## src/rtl/conv_window_gen.sv

```systemverilog
// Streaming 3x3 convolution window generator: two line buffers plus a 3x3 shift window.
// Define CONV_WINDOW_FLAGS_EN to add the win_eol / win_eof outputs.
module conv_window_gen #(
    parameter int IMG_W  = 8,
    parameter int IMG_H  = 8,
    parameter int DATA_W = 16
) (
    input  logic              clk,
    input  logic              reset,
    input  logic [DATA_W-1:0] pix_in,
    input  logic              pix_valid,
    input  logic              pix_sof,
    output logic              pix_ready,
    output logic [DATA_W-1:0] tap1,
    output logic [DATA_W-1:0] tap2,
    output logic [DATA_W-1:0] tap3,
    output logic [DATA_W-1:0] tap4,
    output logic [DATA_W-1:0] tap5,
    output logic [DATA_W-1:0] tap6,
    output logic [DATA_W-1:0] tap7,
    output logic [DATA_W-1:0] tap8,
    output logic [DATA_W-1:0] tap9,
    output logic              win_valid,
    input  logic              win_ready
`ifdef CONV_WINDOW_FLAGS_EN
    ,
    output logic              win_eol,
    output logic              win_eof
`endif
);

    localparam int CW = $clog2(IMG_W);
    localparam int RW = $clog2(IMG_H);

    localparam logic [CW-1:0] COL_LAST = CW'(IMG_W - 1);
    localparam logic [RW-1:0] ROW_LAST = RW'(IMG_H - 1);
    localparam logic [CW-1:0] COL_TWO  = CW'(2);
    localparam logic [RW-1:0] ROW_TWO  = RW'(2);

    // Position the next accepted pixel will take unless it carries sof.
    logic [CW-1:0]     r_col;
    logic [RW-1:0]     r_row;
    logic              r_win_valid;
    logic [DATA_W-1:0] r_tap [9];
    logic [DATA_W-1:0] r_lb0 [IMG_W];
    logic [DATA_W-1:0] r_lb1 [IMG_W];

    logic              w_accept;
    logic [CW-1:0]     w_col;
    logic [RW-1:0]     w_row;
    logic              w_col_last;
    logic              w_row_last;
    logic              w_window;
    logic [DATA_W-1:0] w_lb0_rd;
    logic [DATA_W-1:0] w_lb1_rd;

    assign pix_ready = !r_win_valid || win_ready;
    assign w_accept  = pix_valid && pix_ready && !reset;

    // An sof pixel is (0,0) no matter where the counters currently point.
    assign w_col      = pix_sof ? '0 : r_col;
    assign w_row      = pix_sof ? '0 : r_row;
    assign w_col_last = (w_col == COL_LAST);
    assign w_row_last = (w_row == ROW_LAST);
    assign w_window   = (w_row >= ROW_TWO) && (w_col >= COL_TWO);

    assign w_lb0_rd = r_lb0[w_col];
    assign w_lb1_rd = r_lb1[w_col];

    // NOTE: sequential state uses non-blocking assignments so every register samples pre-edge values.
    always_ff @(posedge clk) begin
        if (reset) begin
            r_col <= '0;
            r_row <= '0;
        end else if (w_accept) begin
            if (w_col_last) begin
                r_col <= '0;
                r_row <= w_row_last ? '0 : w_row + RW'(1);
            end else begin
                r_col <= w_col + CW'(1);
                r_row <= w_row;
            end
        end
    end

    // NOTE: line buffers carry no reset; the row>=2 gate keeps stale rows out of any valid window.
    always_ff @(posedge clk) begin
        if (w_accept) begin
            r_lb1[w_col] <= w_lb0_rd;
            r_lb0[w_col] <= pix_in;
        end
    end

    // Window shifts on every accept, including those that do not complete a window.
    always_ff @(posedge clk) begin
        if (reset) begin
            r_win_valid <= 1'b0;
            for (int i = 0; i < 9; i++) begin
                r_tap[i] <= '0;
            end
        end else if (w_accept) begin
            r_win_valid <= w_window;
            for (int r = 0; r < 3; r++) begin
                r_tap[3*r]   <= r_tap[3*r+1];
                r_tap[3*r+1] <= r_tap[3*r+2];
            end
            r_tap[2] <= w_lb1_rd;
            r_tap[5] <= w_lb0_rd;
            r_tap[8] <= pix_in;
        end else if (win_ready) begin
            r_win_valid <= 1'b0;
        end
    end

`ifdef CONV_WINDOW_FLAGS_EN
    logic r_eol;
    logic r_eof;

    always_ff @(posedge clk) begin
        if (reset) begin
            r_eol <= 1'b0;
            r_eof <= 1'b0;
        end else if (w_accept) begin
            r_eol <= w_col_last;
            r_eof <= w_col_last && w_row_last;
        end
    end

    assign win_eol = r_eol;
    assign win_eof = r_eof;
`endif

    assign win_valid = r_win_valid;
    assign tap1      = r_tap[0];
    assign tap2      = r_tap[1];
    assign tap3      = r_tap[2];
    assign tap4      = r_tap[3];
    assign tap5      = r_tap[4];
    assign tap6      = r_tap[5];
    assign tap7      = r_tap[6];
    assign tap8      = r_tap[7];
    assign tap9      = r_tap[8];

endmodule

```

## config.mk

```make
export PLATFORM = asap7
export DESIGN_NAME = conv_window_gen
export DESIGN_NICKNAME = d
export VERILOG_FILES = /design/src/rtl/conv_window_gen.sv
export SDC_FILE = /design/constraint.sdc
export NUM_CORES = 1
export LEC_CHECK = 0
export BUFFER_PORTS_ARGS = -buffer_cell BUFx2_ASAP7_75t_R
export CAP_MARGIN = 15
export CORE_MARGIN = 1
export CORE_UTILIZATION = 40
export CORNER = WC
export CTS_CLUSTER_DIAMETER = 15
export CTS_CLUSTER_SIZE = 28
export DETAILED_ROUTE_END_ITERATION = 10
export SYNTH_ARGS = -nofsm -noshare
export SYNTH_HDL_FRONTEND = slang
export SYNTH_SLANG_ARGS = --single-unit
export TNS_END_PERCENT = 5
```

## constraint.sdc

```tcl
# times in ps, capacitances in fF
create_clock -name clk -period 394 [get_ports clk]
set_input_delay 78.8 -clock clk [delete_from_list [all_inputs] [get_ports clk]]
set_output_delay 78.8 -clock clk [all_outputs]
set_load 3 [all_outputs]
```

## asap7_excerpts/config.mk

```make
# Excerpt of asap7/config.mk
# The design's config.mk overrides what is set with ?=.
export DONT_USE_CELLS          = *x1p*_ASAP7* *xp*_ASAP7*
export DONT_USE_CELLS          += SDF* ICG*
export IO_PLACER_H             ?= M4
export IO_PLACER_V             ?= M5
export PLACE_DENSITY ?= 0.60
export MIN_ROUTING_LAYER       ?= M2
export MIN_CLK_ROUTING_LAYER   ?= M4
export MAX_ROUTING_LAYER       ?= M7
```

## asap7_excerpts/tech.lef

```lef
# Excerpt of asap7/lef/asap7_tech_1x_201209.lef
LAYER M2
  TYPE ROUTING ;
  DIRECTION HORIZONTAL ;
  WIDTH 0.018 ;
  PITCH 0.045 0.036 ;
END M2
LAYER M3
  TYPE ROUTING ;
  DIRECTION VERTICAL ;
  PITCH 0.036 ;
  WIDTH 0.018 ;
END M3
LAYER M4
  TYPE ROUTING ;
  DIRECTION HORIZONTAL ;
  PITCH 0.048 ;
  WIDTH 0.024 ;
END M4
LAYER M5
  TYPE ROUTING ;
  DIRECTION VERTICAL ;
  PITCH 0.048 ;
  WIDTH 0.024 ;
END M5
LAYER M6
  TYPE ROUTING ;
  DIRECTION HORIZONTAL ;
  PITCH 0.064 ;
  WIDTH 0.032 ;
END M6
LAYER M7
  TYPE ROUTING ;
  DIRECTION VERTICAL ;
  PITCH 0.064 ;
  WIDTH 0.032 ;
  TYPE ROUTING ;
  DIRECTION VERTICAL ;
END M7
# Excerpt of asap7/lef/asap7sc7p5t_28_R_1x_220121a.lef
SITE asap7sc7p5t
  CLASS CORE ;
  SIZE 0.054 BY 0.270 ;
END asap7sc7p5t
```

## asap7_excerpts/setRC.tcl

```tcl
# Excerpt of asap7/setRC.tcl
# Resistance in kohm and capacitance in fF, per um of wire. Final timing uses extracted values instead.
set_layer_rc -layer M2 -resistance 4.62311E-02 -capacitance 1.84542E-01
set_layer_rc -layer M3 -resistance 3.63251E-02 -capacitance 1.53955E-01
set_layer_rc -layer M4 -resistance 2.03083E-02 -capacitance 1.89434E-01
set_layer_rc -layer M5 -resistance 1.93005E-02 -capacitance 1.71593E-01
set_layer_rc -layer M6 -resistance 1.18619E-02 -capacitance 1.76146E-01
set_layer_rc -layer M7 -resistance 1.25311E-02 -capacitance 1.47030E-01
set_wire_rc -signal -resistance 3.23151E-02 -capacitance 1.73323E-01
set_wire_rc -clock -resistance 5.13971E-02 -capacitance 1.44549E-01
```

## asap7_excerpts/cells.lib

```liberty
/* Parts of the Liberty data used for synthesis and timing (excerpt, values as in the source).
   Cells: for some kinds of gate, the type with the most instances after synthesis of run 1. It also
   covers part of the worst setup path after synthesis of run 1. Some of that path's arcs have their
   delay table, with only the index points near the path's slews and loads. Of an arc's conditions,
   only those that set its delay on the path are kept. Further tables are examples, with their first
   few index points only. Units and nominal conditions, the same in each file, are given once. Other
   cells, attributes and tables are omitted. */
/* asap7/lib/NLDM/asap7sc7p5t_INVBUF_RVT_SS_nldm_220122.lib.gz */
library (asap7sc7p5t_INVBUF_RVT_SS_nldm_211120) {
  delay_model : table_lookup;
  capacitive_load_unit (1,ff);
  leakage_power_unit : "1pW";
  time_unit : "1ps";
  voltage_unit : "1V";
  nom_temperature : 100;
  nom_voltage : 0.63;
  operating_conditions (PVT_0P63V_100C) {
    process : 1;
    temperature : 100;
    voltage : 0.63;
  }
  lu_table_template (delay_template_7x7_x1) {
    variable_1 : input_net_transition;
    variable_2 : total_output_net_capacitance;
  }
  cell (BUFx2_ASAP7_75t_R) {
    area : 0.0729;
    leakage_power () {
      value : 1885.9;
    }
    pin (Y) {
      direction : output;
      function : "A";
      max_capacitance : 92.16;
    }
    pin (A) {
      direction : input;
      capacitance : 0.5065;
    }
  }
  cell (BUFx3_ASAP7_75t_R) {
    area : 0.08748;
    pin (Y) {
      direction : output;
      function : "A";
      max_capacitance : 92.16;
      timing () {
        related_pin : "A";
        timing_sense : positive_unate;
        timing_type : combinational;
        cell_fall (delay_template_7x7_x1) {
          index_1 ("20, 40, 80, 160");
          index_2 ("2.88, 5.76, 11.52, 23.04");
          values ( \
            "33.4763, 39.1304, 49.1311, 68.0859", \
            "40.4033, 46.0787, 56.0753, 74.8951", \
            "51.3206, 57.2445, 67.4644, 86.3942", \
            "65.5229, 72.0153, 82.5057, 101.724" \
          );
        }
      }
    }
    pin (A) {
      direction : input;
      capacitance : 0.587707;
    }
  }
}
/* asap7/lib/NLDM/asap7sc7p5t_OA_RVT_SS_nldm_211120.lib.gz */
library (asap7sc7p5t_OA_RVT_SS_nldm_211120) {
  lu_table_template (delay_template_7x7_x1) {
    variable_1 : input_net_transition;
    variable_2 : total_output_net_capacitance;
  }
  cell (OA21x2_ASAP7_75t_R) {
    area : 0.10206;
    pin (Y) {
      direction : output;
      function : "(A1 * B) + (A2 * B)";
      max_capacitance : 92.16;
      timing () {
        related_pin : "B";
        timing_sense : positive_unate;
        timing_type : combinational;
        when : "(A1 * !A2)";
        cell_rise (delay_template_7x7_x1) {
          index_1 ("20, 40");
          index_2 ("1.44, 2.88");
          values ( \
            "35.238, 41.0318", \
            "40.1875, 45.9779" \
          );
        }
      }
    }
    pin (A1) {
      direction : input;
      capacitance : 0.513005;
    }
    pin (A2) {
      direction : input;
      capacitance : 0.542924;
    }
    pin (B) {
      direction : input;
      capacitance : 0.531608;
    }
  }
}
/* asap7/lib/NLDM/asap7sc7p5t_SEQ_RVT_SS_nldm_220123.lib */
library (asap7sc7p5t_SEQ_RVT_SS_nldm_220123) {
  lu_table_template (delay_template_7x7) {
    variable_1 : input_net_transition;
    variable_2 : total_output_net_capacitance;
  }
  power_lut_template (passive_power_template_7x1) {
    variable_1 : input_transition_time;
  }
  cell (DFFHQNx1_ASAP7_75t_R) {
    area : 0.2916;
    leakage_power () {
      value : 3148.24;
    }
    pin (QN) {
      direction : output;
      function : "IQN";
      max_capacitance : 46.08;
      timing () {
        related_pin : "CLK";
        timing_sense : non_unate;
        timing_type : rising_edge;
        cell_fall (delay_template_7x7) {
          index_1 ("5, 10");
          index_2 ("1.44, 2.88, 5.76");
          values ( \
            "77.2515, 90.3294, 109.369", \
            "79.0601, 92.1511, 111.196" \
          );
        }
      }
    }
    pin (CLK) {
      direction : input;
      capacitance : 0.446638;
      internal_power () {
        when : "(!D * !QN)";
        fall_power (passive_power_template_7x1) {
          index_1 ("5, 10, 20");
          values ( \
            "0.451302, 0.449199, 0.445102" \
          );
        }
      }
    }
    pin (D) {
      direction : input;
      capacitance : 0.524726;
    }
    ff (IQN,IQNN) {
      clocked_on : "CLK";
      next_state : "!D";
    }
  }
}
/* asap7/lib/NLDM/asap7sc7p5t_SIMPLE_RVT_SS_nldm_211120.lib.gz */
library (asap7sc7p5t_SIMPLE_RVT_SS_nldm_211120) {
  lu_table_template (delay_template_7x7_x1) {
    variable_1 : input_net_transition;
    variable_2 : total_output_net_capacitance;
  }
  power_lut_template (power_template_7x7_x1) {
    variable_1 : input_transition_time;
    variable_2 : total_output_net_capacitance;
  }
  cell (NAND2x1_ASAP7_75t_R) {
    area : 0.08748;
    leakage_power () {
      value : 1019.9;
    }
    pin (Y) {
      direction : output;
      function : "(!A) + (!B)";
      max_capacitance : 46.08;
      timing () {
        related_pin : "B";
        timing_sense : negative_unate;
        timing_type : combinational;
        cell_rise (delay_template_7x7_x1) {
          index_1 ("10, 20, 40");
          index_2 ("0.72, 1.44");
          values ( \
            "13.9611, 18.9133", \
            "17.548, 22.3197", \
            "23.1055, 29.3877" \
          );
        }
      }
      internal_power () {
        related_pin : "B";
        rise_power (power_template_7x7_x1) {
          index_1 ("5, 10, 20");
          index_2 ("0.72, 1.44");
          values ( \
            "0.154834, 0.159677", \
            "0.148475, 0.154539", \
            "0.143537, 0.146808" \
          );
        }
      }
    }
    pin (A) {
      direction : input;
      capacitance : 0.924899;
    }
    pin (B) {
      direction : input;
      capacitance : 0.924444;
    }
  }
  cell (OR5x1_ASAP7_75t_R) {
    area : 0.11664;
    pin (Y) {
      direction : output;
      function : "(A) + (B) + (C) + (D) + (E)";
      max_capacitance : 46.08;
      timing () {
        related_pin : "B";
        timing_sense : positive_unate;
        timing_type : combinational;
        cell_fall (delay_template_7x7_x1) {
          index_1 ("10, 20, 40");
          index_2 ("0.72, 1.44, 2.88");
          values ( \
            "64.3206, 71.3741, 82.5929", \
            "66.0854, 73.1558, 84.3325", \
            "69.7528, 76.8357, 87.997" \
          );
        }
      }
    }
    pin (A) {
      direction : input;
      capacitance : 0.483058;
    }
    pin (B) {
      direction : input;
      capacitance : 0.434739;
    }
    pin (C) {
      direction : input;
      capacitance : 0.433194;
    }
    pin (D) {
      direction : input;
      capacitance : 0.434474;
    }
    pin (E) {
      direction : input;
      capacitance : 0.47167;
    }
  }
}
```

* After elaboration in Yosys (flattened, before gate mapping)
Memories as Yosys holds them, arrays and structs flattened.
Index checks and enable logic that the tools add are counted.
** Operators by class
- $add $sub $neg :: 2
- Magnitude comparators :: 2
- Eq/ne operators :: 2
- Mux-type cells :: 22
- Bitwise gates (word level) :: 9
- Reduce and logical (&&, ||, !) cells :: 7
** Operators by type and width (number)
- $mux W16 :: 9
- $mux W3 :: 5
- $or A1 B1 Y1 :: 9
- $mux W1 :: 8
- $add A3 B1 Y3 const B :: 2
- $eq A3 B3 Y1 const B :: 2
- $ge A3 B2 Y1 const B :: 2
- $logic_and A1 B1 Y1 :: 3
- $logic_not A1 Y1 :: 2
- $reduce_bool A2 Y1 :: 1
- $logic_or A1 B1 Y1 :: 1
** Word-level totals
- Register bits :: 7
- Bits in writable memories :: 400
- Input port bits :: 21
- Output and inout bits :: 146
- Logic and storage cells :: 50
- Memories :: 3
** Memories
- r_tap :: words 9, bits a word 16, rd ports 9, clocked after memory_dff 0, wr ports 9, RTL line 44 : logic [DATA_W-1:0] r_tap [9];
- r_lb0 :: words 8, bits a word 16, rd ports 1, clocked after memory_dff 0, wr ports 1, RTL line 45 : logic [DATA_W-1:0] r_lb0 [IMG_W];
- r_lb1 :: words 8, bits a word 16, rd ports 1, clocked after memory_dff 0, wr ports 1, RTL line 46 : logic [DATA_W-1:0] r_lb1 [IMG_W];

* Depth between registers and ports, before layout
Gate-level depths: netlist of run 1.
- Depth after elaboration :: 8
- Mapped depth :: 9

* Least setup slack after synthesis of run 1
No wires, ideal clock.
- Kind :: reg2reg
- Start point :: register r_col[0]
- End point :: memory r_lb1[7][12]
- Library setup time :: 29.1 ps
- Arrival :: 404.1 ps
- Setup slack :: -39.2 ps
- Cell stages (with the launch flop) :: 8
- Period minus slack after synthesis :: 433.2 ps
- Cells stage by stage :: DFFHQNx1 BUFx6f BUFx2 OR5x1 BUFx3 BUFx6f NAND2x1 OA21x2
** On the way
- Word-level cells in the longest chain between the ends :: 2
** RTL lines
- start, declared :: RTL line 41 : logic [CW-1:0] r_col;
- start signal, assigned :: RTL line 80 : r_col <= w_col + CW'(1);
- $mux W3 (*) :: RTL line 61 : assign w_col = pix_sof ? '0 : r_col;
- $mem_v2 Z8 W16
- end, declared :: RTL line 46
Mark *: on every way between the ends. The rest lies on a longest branch, timed or not.

* Worst setup path after layout of run 1
- Start point :: register r_col[0]
- End point :: memory r_lb1[2][11]
Same word-level chain as after synthesis.

* Cells and area after synthesis of run 1, for the excerpt's cell types
** Cells by type
- DFFHQNx1 :: number 407, total area 118.681 um2
- NAND2x1 :: number 291, total area 25.457 um2
- BUFx2 :: number 222, total area 16.184 um2
- OA21x2 :: number 167, total area 17.044 um2
- BUFx3 :: number 29, total area 2.537 um2
- OR5x1 :: number 1, total area 0.117 um2
- types not in the excerpt (33) :: number 891, total area 81.036 um2
- all cells :: number 2008, total area 261.055 um2

* Cell delays on the worst setup path before layout of run 1
No wires, ideal clock.
** Launch
- Kind :: reg2reg
- Launch clock arrival :: 0.0 ps
** Arcs
- DFFHQNx1 :: arc CLK -> QN, edges rise -> fall, input slew 0.0 ps, fanout 4, load 4.11 fF, arc delay 96.7 ps, arrival at the output 96.7 ps
- BUFx6f :: arc A -> Y, edges fall -> fall, input slew 66.4 ps, fanout 10, load 5.63 fF, arc delay 45.8 ps, arrival at the output 142.5 ps
- BUFx2 :: arc A -> Y, edges fall -> fall, input slew 19.0 ps, fanout 10, load 4.48 fF, arc delay 41.6 ps, arrival at the output 184.1 ps
- OR5x1 :: arc B -> Y, edges fall -> fall, input slew 29.4 ps, fanout 4, load 2.11 fF, arc delay 80.1 ps, arrival at the output 264.2 ps
- BUFx3 :: arc A -> Y, edges fall -> fall, input slew 41.1 ps, fanout 10, load 7.77 fF, arc delay 49.9 ps, arrival at the output 314.0 ps
- BUFx6f :: arc A -> Y, edges fall -> fall, input slew 33.2 ps, fanout 10, load 9.24 fF, arc delay 40.1 ps, arrival at the output 354.2 ps
- NAND2x1 :: arc B -> Y, edges fall -> rise, input slew 23.0 ps, fanout 1, load 0.53 fF, arc delay 17.1 ps, arrival at the output 371.3 ps
- OA21x2 :: arc B -> Y, edges rise -> rise, input slew 25.2 ps, fanout 1, load 0.52 fF, arc delay 32.9 ps, arrival at the output 404.1 ps
** At the end point
- Arrival :: 404.1 ps
- Required time :: 364.9 ps
- Setup slack :: -39.2 ps

==> impl_metrics.yaml, run 1 <==
setup_path:
  startpoint_type: "flip-flop"
  cp.required_ps: 497
  cp-end-kind: "flip-flop"
  crit_type: "reg2reg"
  arrival_ps: 566
  crit_path_cell_trace: "BUFx6f > BUFx12f > AND2x4 > AO21x1 > AO222x2 > NOR2x2 > OA21x2"
  crit_slowest_cell: "DFFHQNx3"
  critPathMaxStageDelay_ps: 122
  crit_fanout: 17
layout:
  final_cell_area_sq_um: 287.7
  final_layout_size_suffix_gt1_frac: 0.3971
  area_growth_pct: 10.19
  fin_nets: 2110
  stdcell_count: 2331
  final_common_cell: "DFFHQNx1"
  diodes: 0
  final_cell_mix: "405 x DFFHQNx1, 291 x NAND2x1, 215 x BUFx2"
synth:
  yosysSeqAreaShare: 0.4546
  synth_area_sq_um: 261.1
  ys_warn_count: 1
  ys_types: 39
  synth_seq_cells: 407
  syn-mean-instance-area_sq_um: 0.1300
  syn-instance-count: 2008
  synth_nets: 2029
placed_design:
  place_hpwl_microns: 4151
  pre_cts_slack_ps: -77.90
  placed_cell_area_sq_um: 273.0
  place_congestion: 0.5694
  placed_cells: 2276
  io_buffers: 166
timing:
  rsz0062_at_grt: "true"
  timing.final.crit_share: 1.176
  finClkSkew_ps: 14.70
  final-max-slew-violation-count: 0
  worst_pin_slew_ps: 216.6
  finalSetupViolCount: 291
  maxSlewHeadroom: 0.3230
  fin_crit_ps: 463.2
  max_freq_mhz: 2159
  fin_ws_ps: -69.23
  hold_viol_final: 0
global_routing:
  grt_first_pass_wirelength_microns: 8959
  track_usage: 0.09231
  grt-ovfl-total: 0
  grt_start_max_net_pins: 64
  grt_pass1_vias: 15430
clock_network:
  clockRootBuffer: "BUFx8"
  h-tree-depth: 1
  numCtsBuffers: 18
  path_clk_slew_ps: 30
  cts_buffer_depth: 3
  insertion_delay_ps: 131
  cts.sink_count: 407
  tritoncts: "done"
die:
  die_h_microns: 27.55
  io_pins: 167
  row_count: 94
  start_util: 0.4036
  dieArea_sq_um: 758.8
  coreArea_sq_um: 646.9
  die_w_microns: 27.55
worst_hold_path:
  hold_path_class: "in2reg"
route:
  routed_wl_microns: 6071
  ant_nets: 0
  avgViaCountPerCell: 7.498
  wire_per_inst_microns: 2.604
  vias: 17480
  drc: 0
  drt_pass1_iterations: 6
  drt_iter0_drc: 493
job:
  max_cap_violations: 0
outcome:
  violations: "setup timing"
  status: "finished with violations"
pwr:
  total_power_uw: 2323
  power_density_nw_per_um2: 8074
  peakVddDrop_uv: 5107
  p_leak_uw: 3.864
-- what timing repair did --
action                                  in CTS  in global routing
setup buffers                               12                  6
resized for setup                           99                 29
endpoints found under the setup margin     292                331
hold buffers                                 1                  1
cloned                                       8                  1
endpoints found under the hold margin        2                  2
pin swaps                                   59                 14
-- where the power goes --
part	internal [uW]	switching, uW
Sequential	1160	82.0
Clock	253	310
Combinational	275	240
-- synth_stat cells, drive strengths merged --
cell | count | area share
AO21 | 170 | 0.057
OR2 | 34 | 0.012
OAI22 | 16 | 0.0089
AOI22 | 3 | 0.0017
NAND3 | 1 | 0.00061
AND3 | 14 | 0.0047
AO221 | 18 | 0.010
OR4 | 13 | 0.0051
AO32 | 10 | 0.0045
NOR2 | 93 | 0.033
AO22 | 22 | 0.011
NAND2 | 291 | 0.098
DFFHQN | 407 | 0.45
OR3 | 17 | 0.0058
BUF | 267 | 0.081
AOI211 | 2 | 0.0013
OA21 | 167 | 0.065
OR5 | 1 | 0.00045
AND4 | 1 | 0.00045
AO222 | 11 | 0.0074
AOI21 | 4 | 0.0018
INV | 198 | 0.033
OAI21 | 11 | 0.0049
AOI221 | 2 | 0.0016
AND2 | 79 | 0.027
OA211 | 156 | 0.070
-- area by class of cell --
cell class	instances	area, sq um
clock inverters	1	0.4082
repair buffers	326	32.56
flip-flops and latches	407	118.7
inverters	198	8.850
clock buffers	25	6.094
well taps	236	6.882
fillers	3089	359.2
multi-input cells	1138	114.1
-- worst max-delay path: cells and delay by family, from the launching register on --
kind                   cells  cell delay [ps]
AND/OR/NAND/NOR            2               71
flip-flops                 1              122
AO/OA/AOI/OAI              3              161
buffers and inverters      2               76
-- path summary, 6_finish.rpt --
kind / startpoint / end / slack, ps / cells after the start
max: r_col[0]$_SDFFE_PP0P_ / r_lb1[2][11]$_DFFE_PP_ / -69 / 7
min reg2reg: r_tap[0][45]$_SDFFCE_PN0P_ / r_tap[0][45]$_SDFFCE_PN0P_ / 77 / 1
min: pix_in[14] / r_lb0[1][14]$_DFFE_PP_ / 5 / 2
max reg2reg: r_col[0]$_SDFFE_PP0P_ / r_lb1[2][11]$_DFFE_PP_ / -69 / 7
-- cell families after synthesis --
| kind of cell | share of synthesized area |
|---|---|
| buffers and inverters | 0.1140 |
| AND/OR/NAND/NOR | 0.1859 |
| AO/OA/AOI/OAI | 0.2455 |
| flip-flops | 0.4546 |
-- stage by stage --
step,hold slack [ps],TNS (ps),utilization
2_1_floorplan,74.47,-2748,-
3_3_place_gp,76.97,-16690,0.4220
3_5_place_dp,77.70,-17370,0.4220
4_1_cts,2.244,-11330,0.4423
5_1_grt,0.8530,-15170,0.4447
6_report,4.635,-12632,0.4447
-- flip-flops by register name (all words and copies together), names as in the netlist --
signal	cells
r_tap	144
r_lb0	128
r_lb1	128
r_col	3
r_row	3
win_valid	1
-- metal layers --
| metal | wire length [microns] | global-route usage |
|---|---|---|
| M2 | 2617 | 0.2403 |
| M3 | 2799 | 0.1785 |
| M4 | 563 | 0.01994 |
| M5 | 90 | 0.01137 |
| M6 | 0 | 0 |
| M7 | 0 | 0 |
No activity file was read; power rests on OpenSTA's default activity.
==> inputs of run 2 (changes only) <==
--- a/config.mk
+++ b/config.mk
@@ -13,6 +13,7 @@
 export CTS_CLUSTER_DIAMETER = 15
 export CTS_CLUSTER_SIZE = 28
 export DETAILED_ROUTE_END_ITERATION = 10
+export PLACE_DENSITY = 0.65
 export SYNTH_ARGS = -nofsm -noshare
 export SYNTH_HDL_FRONTEND = slang
 export SYNTH_SLANG_ARGS = --single-unit
==> impl_metrics.yaml, run 2 (synthesis gave the netlist of run 1 again) <==
layout:
  final_cell_mix: "405 x DFFHQNx1, 289 x NAND2x1, 226 x BUFx2"
  largest_register_ffs: 144
  final_layout_size_suffix_gt1_frac: 0.4005
  area_growth_pct: 9.941
  diodes: 0
  largest_register: "r_tap"
  final_common_cell: "DFFHQNx1"
  fin_nets: 2115
  top_regs: "r_tap x144, r_lb0 x128, r_lb1 x128"
pwr:
  power.switching_uw: 626.6
  power_frac_seq: 0.538
  total_power_uw: 2312
  p_comb_frac: 0.221
  p_sw_frac: 0.2710
  p_clk_frac: 0.242
  p_leak_uw: 3.857
  power_density_nw_per_um2: 8056
  peakVddDrop_uv: 3722
  p_int_uw: 1682
timing:
  maxSlewHeadroom: 0.5561
  worst_pin_slew_ps: 142.1
  whs_ps: 5.065
  fin_crit_ps: 473.3
  timing.final.crit_share: 1.201
  finalSetupViolCount: 291
  rsz0062_at_grt: "true"
  final-max-slew-violation-count: 0
  fin_ws_ps: -79.26
  max_freq_mhz: 2113
  finClkSkew_ps: 13.69
  hold_viol_final: 0
placed_design:
  place_congestion: 0.5704
  place_hpwl_microns: 3936
  io_buffers: 166
route:
  vias: 17580
  drt_pass1_iterations: 5
  wire_per_inst_microns: 2.529
  drc: 0
  routed_wl_microns: 5908
  ant_nets: 0
  avgViaCountPerCell: 7.524
  drt_iter0_drc: 452
global_routing:
  grt_pass1_vias: 15430
  grt_first_pass_wirelength_microns: 8813
  grt.m4_usage: 0.01782
  grt_start_max_net_pins: 61
  top_usage_layer: "M2"
  grt_use_m2: 0.2282
  grt-ovfl-total: 0
  track_usage: 0.09020
  use_m3: 0.1785
outcome:
  status: "finished with violations"
  violations: "setup timing"
die:
  coreArea_sq_um: 646.9
  start_util: 0.4036
  die_w_microns: 27.55
  dieArea_sq_um: 758.8
  io_pins: 167
  die_h_microns: 27.55
  row_count: 94
setup_path:
  crit_fanout: 5
  cp.required_ps: 496
  cp_common_cell: "BUFx6f"
  critPathBufInv: 2
  critPathMaxStageDelay_ps: 116
  crit_family: "compound AO/OA/AOI/OAI gates"
  crit_type: "reg2reg"
  crit_path_cell_trace: "BUFx6f > OR2x6 > BUFx6f > AO221x1 > OA211x2 > NOR2x2 > OA21x2"
  startpoint_type: "flip-flop"
  cp-end-kind: "flip-flop"
  arrival_ps: 575
  crit_slowest_cell: "DFFHQNx3"
clock_network:
  insertion_delay_ps: 129
  cts_buffer_depth: 3
  cts.sink_count: 407
  clockRootBuffer: "BUFx8"
  h-tree-depth: 1
  path_clk_slew_ps: 32
  numCtsBuffers: 18
  tritoncts: "done"
job:
  max_cap_violations: 0
worst_hold_path:
  hold_path_class: "in2reg"
run 2: path summary, 6_finish.rpt:
| kind | slack (ps) | endpoint | depth (start not counted) | start |
|---|---|---|---|---|
| worst min-delay path | 5 | r_lb0[0][8]$_DFFE_PP_ | 2 | pix_in[8] |
| worst max register to register | -79 | r_lb1[3][11]$_DFFE_PP_ | 7 | r_col[0]$_SDFFE_PP0P_ |
| worst max-delay path | -79 | r_lb1[3][11]$_DFFE_PP_ | 7 | r_col[0]$_SDFFE_PP0P_ |
| worst min register to register | 78 | r_tap[0][45]$_SDFFCE_PN0P_ | 1 | r_tap[0][45]$_SDFFCE_PN0P_ |
run 2: worst reg2reg max path: stages (launching register included):
cell and delay (ps):
DFFHQNx3 116, BUFx6f 44, OR2x6 49, BUFx6f 32, AO221x1 42, OA211x2 74
NOR2x2 40, OA21x2 49
run 2: area by class of cell:
class	count	area, sq um
clock inverters	1	0.4082
clock buffers	25	6.094
flip-flops and latches	407	118.7
repair buffers	330	32.19
fillers	3023	359.9
well taps	236	6.882
inverters	198	8.835
multi-input cells	1139	113.9
run 2: routing by layer:
layer | vias to the layer above | wire length, microns
M7 | - | 0
M6 | 0 | 0
M5 | 0 | 121
M4 | 111 | 590
M3 | 975 | 2757
M2 | 9805 | 2439
M1 | 6686 | -
run 2: through the flow:
step	area (sq um)	cells	worst slack, ps	util	setup TNS [ps]
after floorplan	261.6	2008	-24.70	-	-2748
after global placement	274.2	2288	-82.29	0.4239	-17803
after detailed placement	274.2	2288	-83.49	0.4239	-18070
after CTS	286.2	2335	-72.44	0.4424	-13445
after global routing	287.0	2336	-83.01	0.4437	-16904
final	287.0	2336	-79.26	0.4437	-15771
run 2: power by group through the flow:
stage | registers [uW] | clock network, uW | logic, uW
after CTS | 1240 | 561 | 508
final | 1240 | 559 | 510
after floorplan | 1260 | 0 | 408
after global placement | 1270 | 0 | 485
after global routing | 1250 | 587 | 533
after detailed placement | 1270 | 0 | 489
run 2: what timing repair did:
action | 4_1_cts | 5_1_grt
endpoints found under the hold margin | 1 | 1
endpoints found under the setup margin | 292 | 341
pin swaps | 49 | 26
gates resized for setup | 75 | 26
setup buffers | 8 | 0
gates cloned | 12 | 0
hold buffers | 1 | 1
==> inputs of run 3 (changes only) <==
--- a/config.mk
+++ b/config.mk
@@ -13,7 +13,7 @@
 export CTS_CLUSTER_DIAMETER = 15
 export CTS_CLUSTER_SIZE = 28
 export DETAILED_ROUTE_END_ITERATION = 10
-export PLACE_DENSITY = 0.65
+export PLACE_DENSITY = 0.63
 export SYNTH_ARGS = -nofsm -noshare
 export SYNTH_HDL_FRONTEND = slang
 export SYNTH_SLANG_ARGS = --single-unit
==> constraint.sdc (replaced) <==
# times in ps, capacitances in fF
create_clock -name clk -period 490 [get_ports clk]
set_input_delay 98 -clock clk [delete_from_list [all_inputs] [get_ports clk]]
set_output_delay 98 -clock clk [all_outputs]
set_load 3 [all_outputs]
==> impl_metrics.yaml, run 3 (synthesis gave the netlist of run 1 again) <==
layout:
  nFillCells: 3121
  top_regs: "r_tap x144, r_lb0 x128, r_lb1 x128"
  fin_nets: 2051
  largest_register_ffs: 144
  diodes: 0
  stdcell_count: 2272
  largest_register: "r_tap"
  final_layout_size_suffix_gt1_frac: 0.3738
  final_cell_area_sq_um: 276.9
  final_common_cell: "DFFHQNx1"
  utilization: 0.4280
  area_growth_pct: 6.054
  final_cell_mix: "405 x DFFHQNx1, 291 x NAND2x1, 212 x BUFx2"
clock_network:
  insertion_delay_ps: 128
  path_clk_slew_ps: 28
  h-tree-depth: 1
  numCtsBuffers: 18
  tritoncts: "done"
  clockRootBuffer: "BUFx8"
  ctsHoldBuffers: 0
  cts_buffer_depth: 3
  cts.sink_count: 407
die:
  die_w_microns: 27.55
  dieArea_sq_um: 758.8
  io_pins: 167
  row_count: 94
  start_util: 0.4036
  coreArea_sq_um: 646.9
  die_h_microns: 27.55
placed_design:
  place_hpwl_microns: 4002
  placed_cell_area_sq_um: 269.5
  placed_cells: 2243
  place_congestion: 0.5779
  io_buffers: 166
timing:
  finClkSkew_ps: 12.83
  fin_ws_ps: -2.149
  maxSlewHeadroom: 0.2754
  max_freq_mhz: 2032
  fin_tns_setup_ps: -8.788
  final-max-slew-violation-count: 0
  worst_pin_slew_ps: 231.9
  hold_viol_final: 0
  fin_crit_ps: 492.1
  finalSetupViolCount: 9
  timing.final.crit_share: 1.004
  rsz0062_at_grt: "true"
global_routing:
  grt-ovfl-total: 0
  track_usage: 0.08706
  grt_start_max_net_pins: 56
  grt_first_pass_wirelength_microns: 8512
  grt_pass1_vias: 14930
setup_path:
  crit_path_cell_trace: "INVx5 > BUFx6f > AND2x2 > AND3x1 > BUFx6f > NOR2x1 > AO21x1"
  crit_fanout: 25
  arrival_ps: 609
  critPathBufInv: 3
  crit_type: "reg2reg"
  cp_common_cell: "BUFx6f"
  critPathMaxStageDelay_ps: 136
  cp-end-kind: "flip-flop"
  cp.required_ps: 606
  r2r_start: "r_col[0]$_SDFFE_PP0P_"
  crit_start: "r_col[0]$_SDFFE_PP0P_"
  crit_family: "buffers and inverters"
  startpoint_type: "flip-flop"
  crit_slowest_cell: "DFFHQNx3"
worst_hold_path:
  hold_path_class: "in2reg"
  hold_start: "reset"
job:
  max_cap_violations: 0
pwr:
  peakVddDrop_uv: 2707
  power_density_nw_per_um2: 6658
  p_leak_uw: 3.545
route:
  drt_iter0_drc: 503
  routed_wl_microns: 5739
  vias: 17050
  drc: 0
  drt_pass1_iterations: 4
  ant_nets: 0
  avgViaCountPerCell: 7.506
  wire_per_inst_microns: 2.526
outcome:
  status: "finished with violations"
  violations: "setup timing"
[run 3: per-stage QoR]
step / power, uW / hold slack [ps] / setup slack, ps
2_1_floorplan: 1344 / 74.47 / 56.80
3_3_place_gp: 1412 / 77.09 / -6.041
3_5_place_dp: 1415 / 78.22 / -12.60
4_1_cts: 1846 / 5.013 / 0.6241
5_1_grt: 1893 / 4.611 / -11.57
6_report: 1843 / 10.41 / -2.149
[run 3: power by group]
group / total (uW) / internal [uW] / leakage, uW / switching, uW
clock network: 448 / 203 / 0.132 / 245
logic: 397 / 206 / 2.17 / 188
registers: 998 / 932 / 1.25 / 65.0
total: 1840 / 1340 / 3.55 / 498
[run 3: worst paths after layout]
kind	cells after the start	slack, ps	end
min	2	10	r_row[2]$_SDFFE_PP0P_
max	7	-2	r_lb1[3][15]$_DFFE_PP_
max reg2reg	7	-2	r_lb1[3][15]$_DFFE_PP_
min reg2reg	1	78	r_tap[0][35]$_SDFFCE_PN0P_
[run 3: cell type report]
class	count	area [sq um]	area share
Multi-Input combinational cell	1138	113.0	0.4082
Tap cell	236	6.882	0.02486
Sequential cell	407	118.7	0.4288
Clock buffer	25	6.094	0.02201
Inverter	198	8.777	0.03170
Clock inverter	1	0.4082	0.001475
Timing Repair Buffer	267	22.95	0.08289
[run 3: repair_timing]
action	in CTS	in global routing
pin swaps	0	6
gates resized for setup	1	10
gates cloned	0	2
setup buffers	1	0
endpoints found under the setup margin	7	65
[run 3: routing by layer]
metal / GRT usage / vias up / routed length (microns) / part of all wire
M1: - / 6556 / - / -
M3: 0.1704 / 848 / 2642 / 0.46
M2: 0.2261 / 9538 / 2487 / 0.43
M6: 0 / 0 / 0 / 0
M7: 0 / - / 0 / 0
M5: 0.01195 / 2 / 98 / 0.017
M4: 0.01555 / 109 / 511 / 0.089
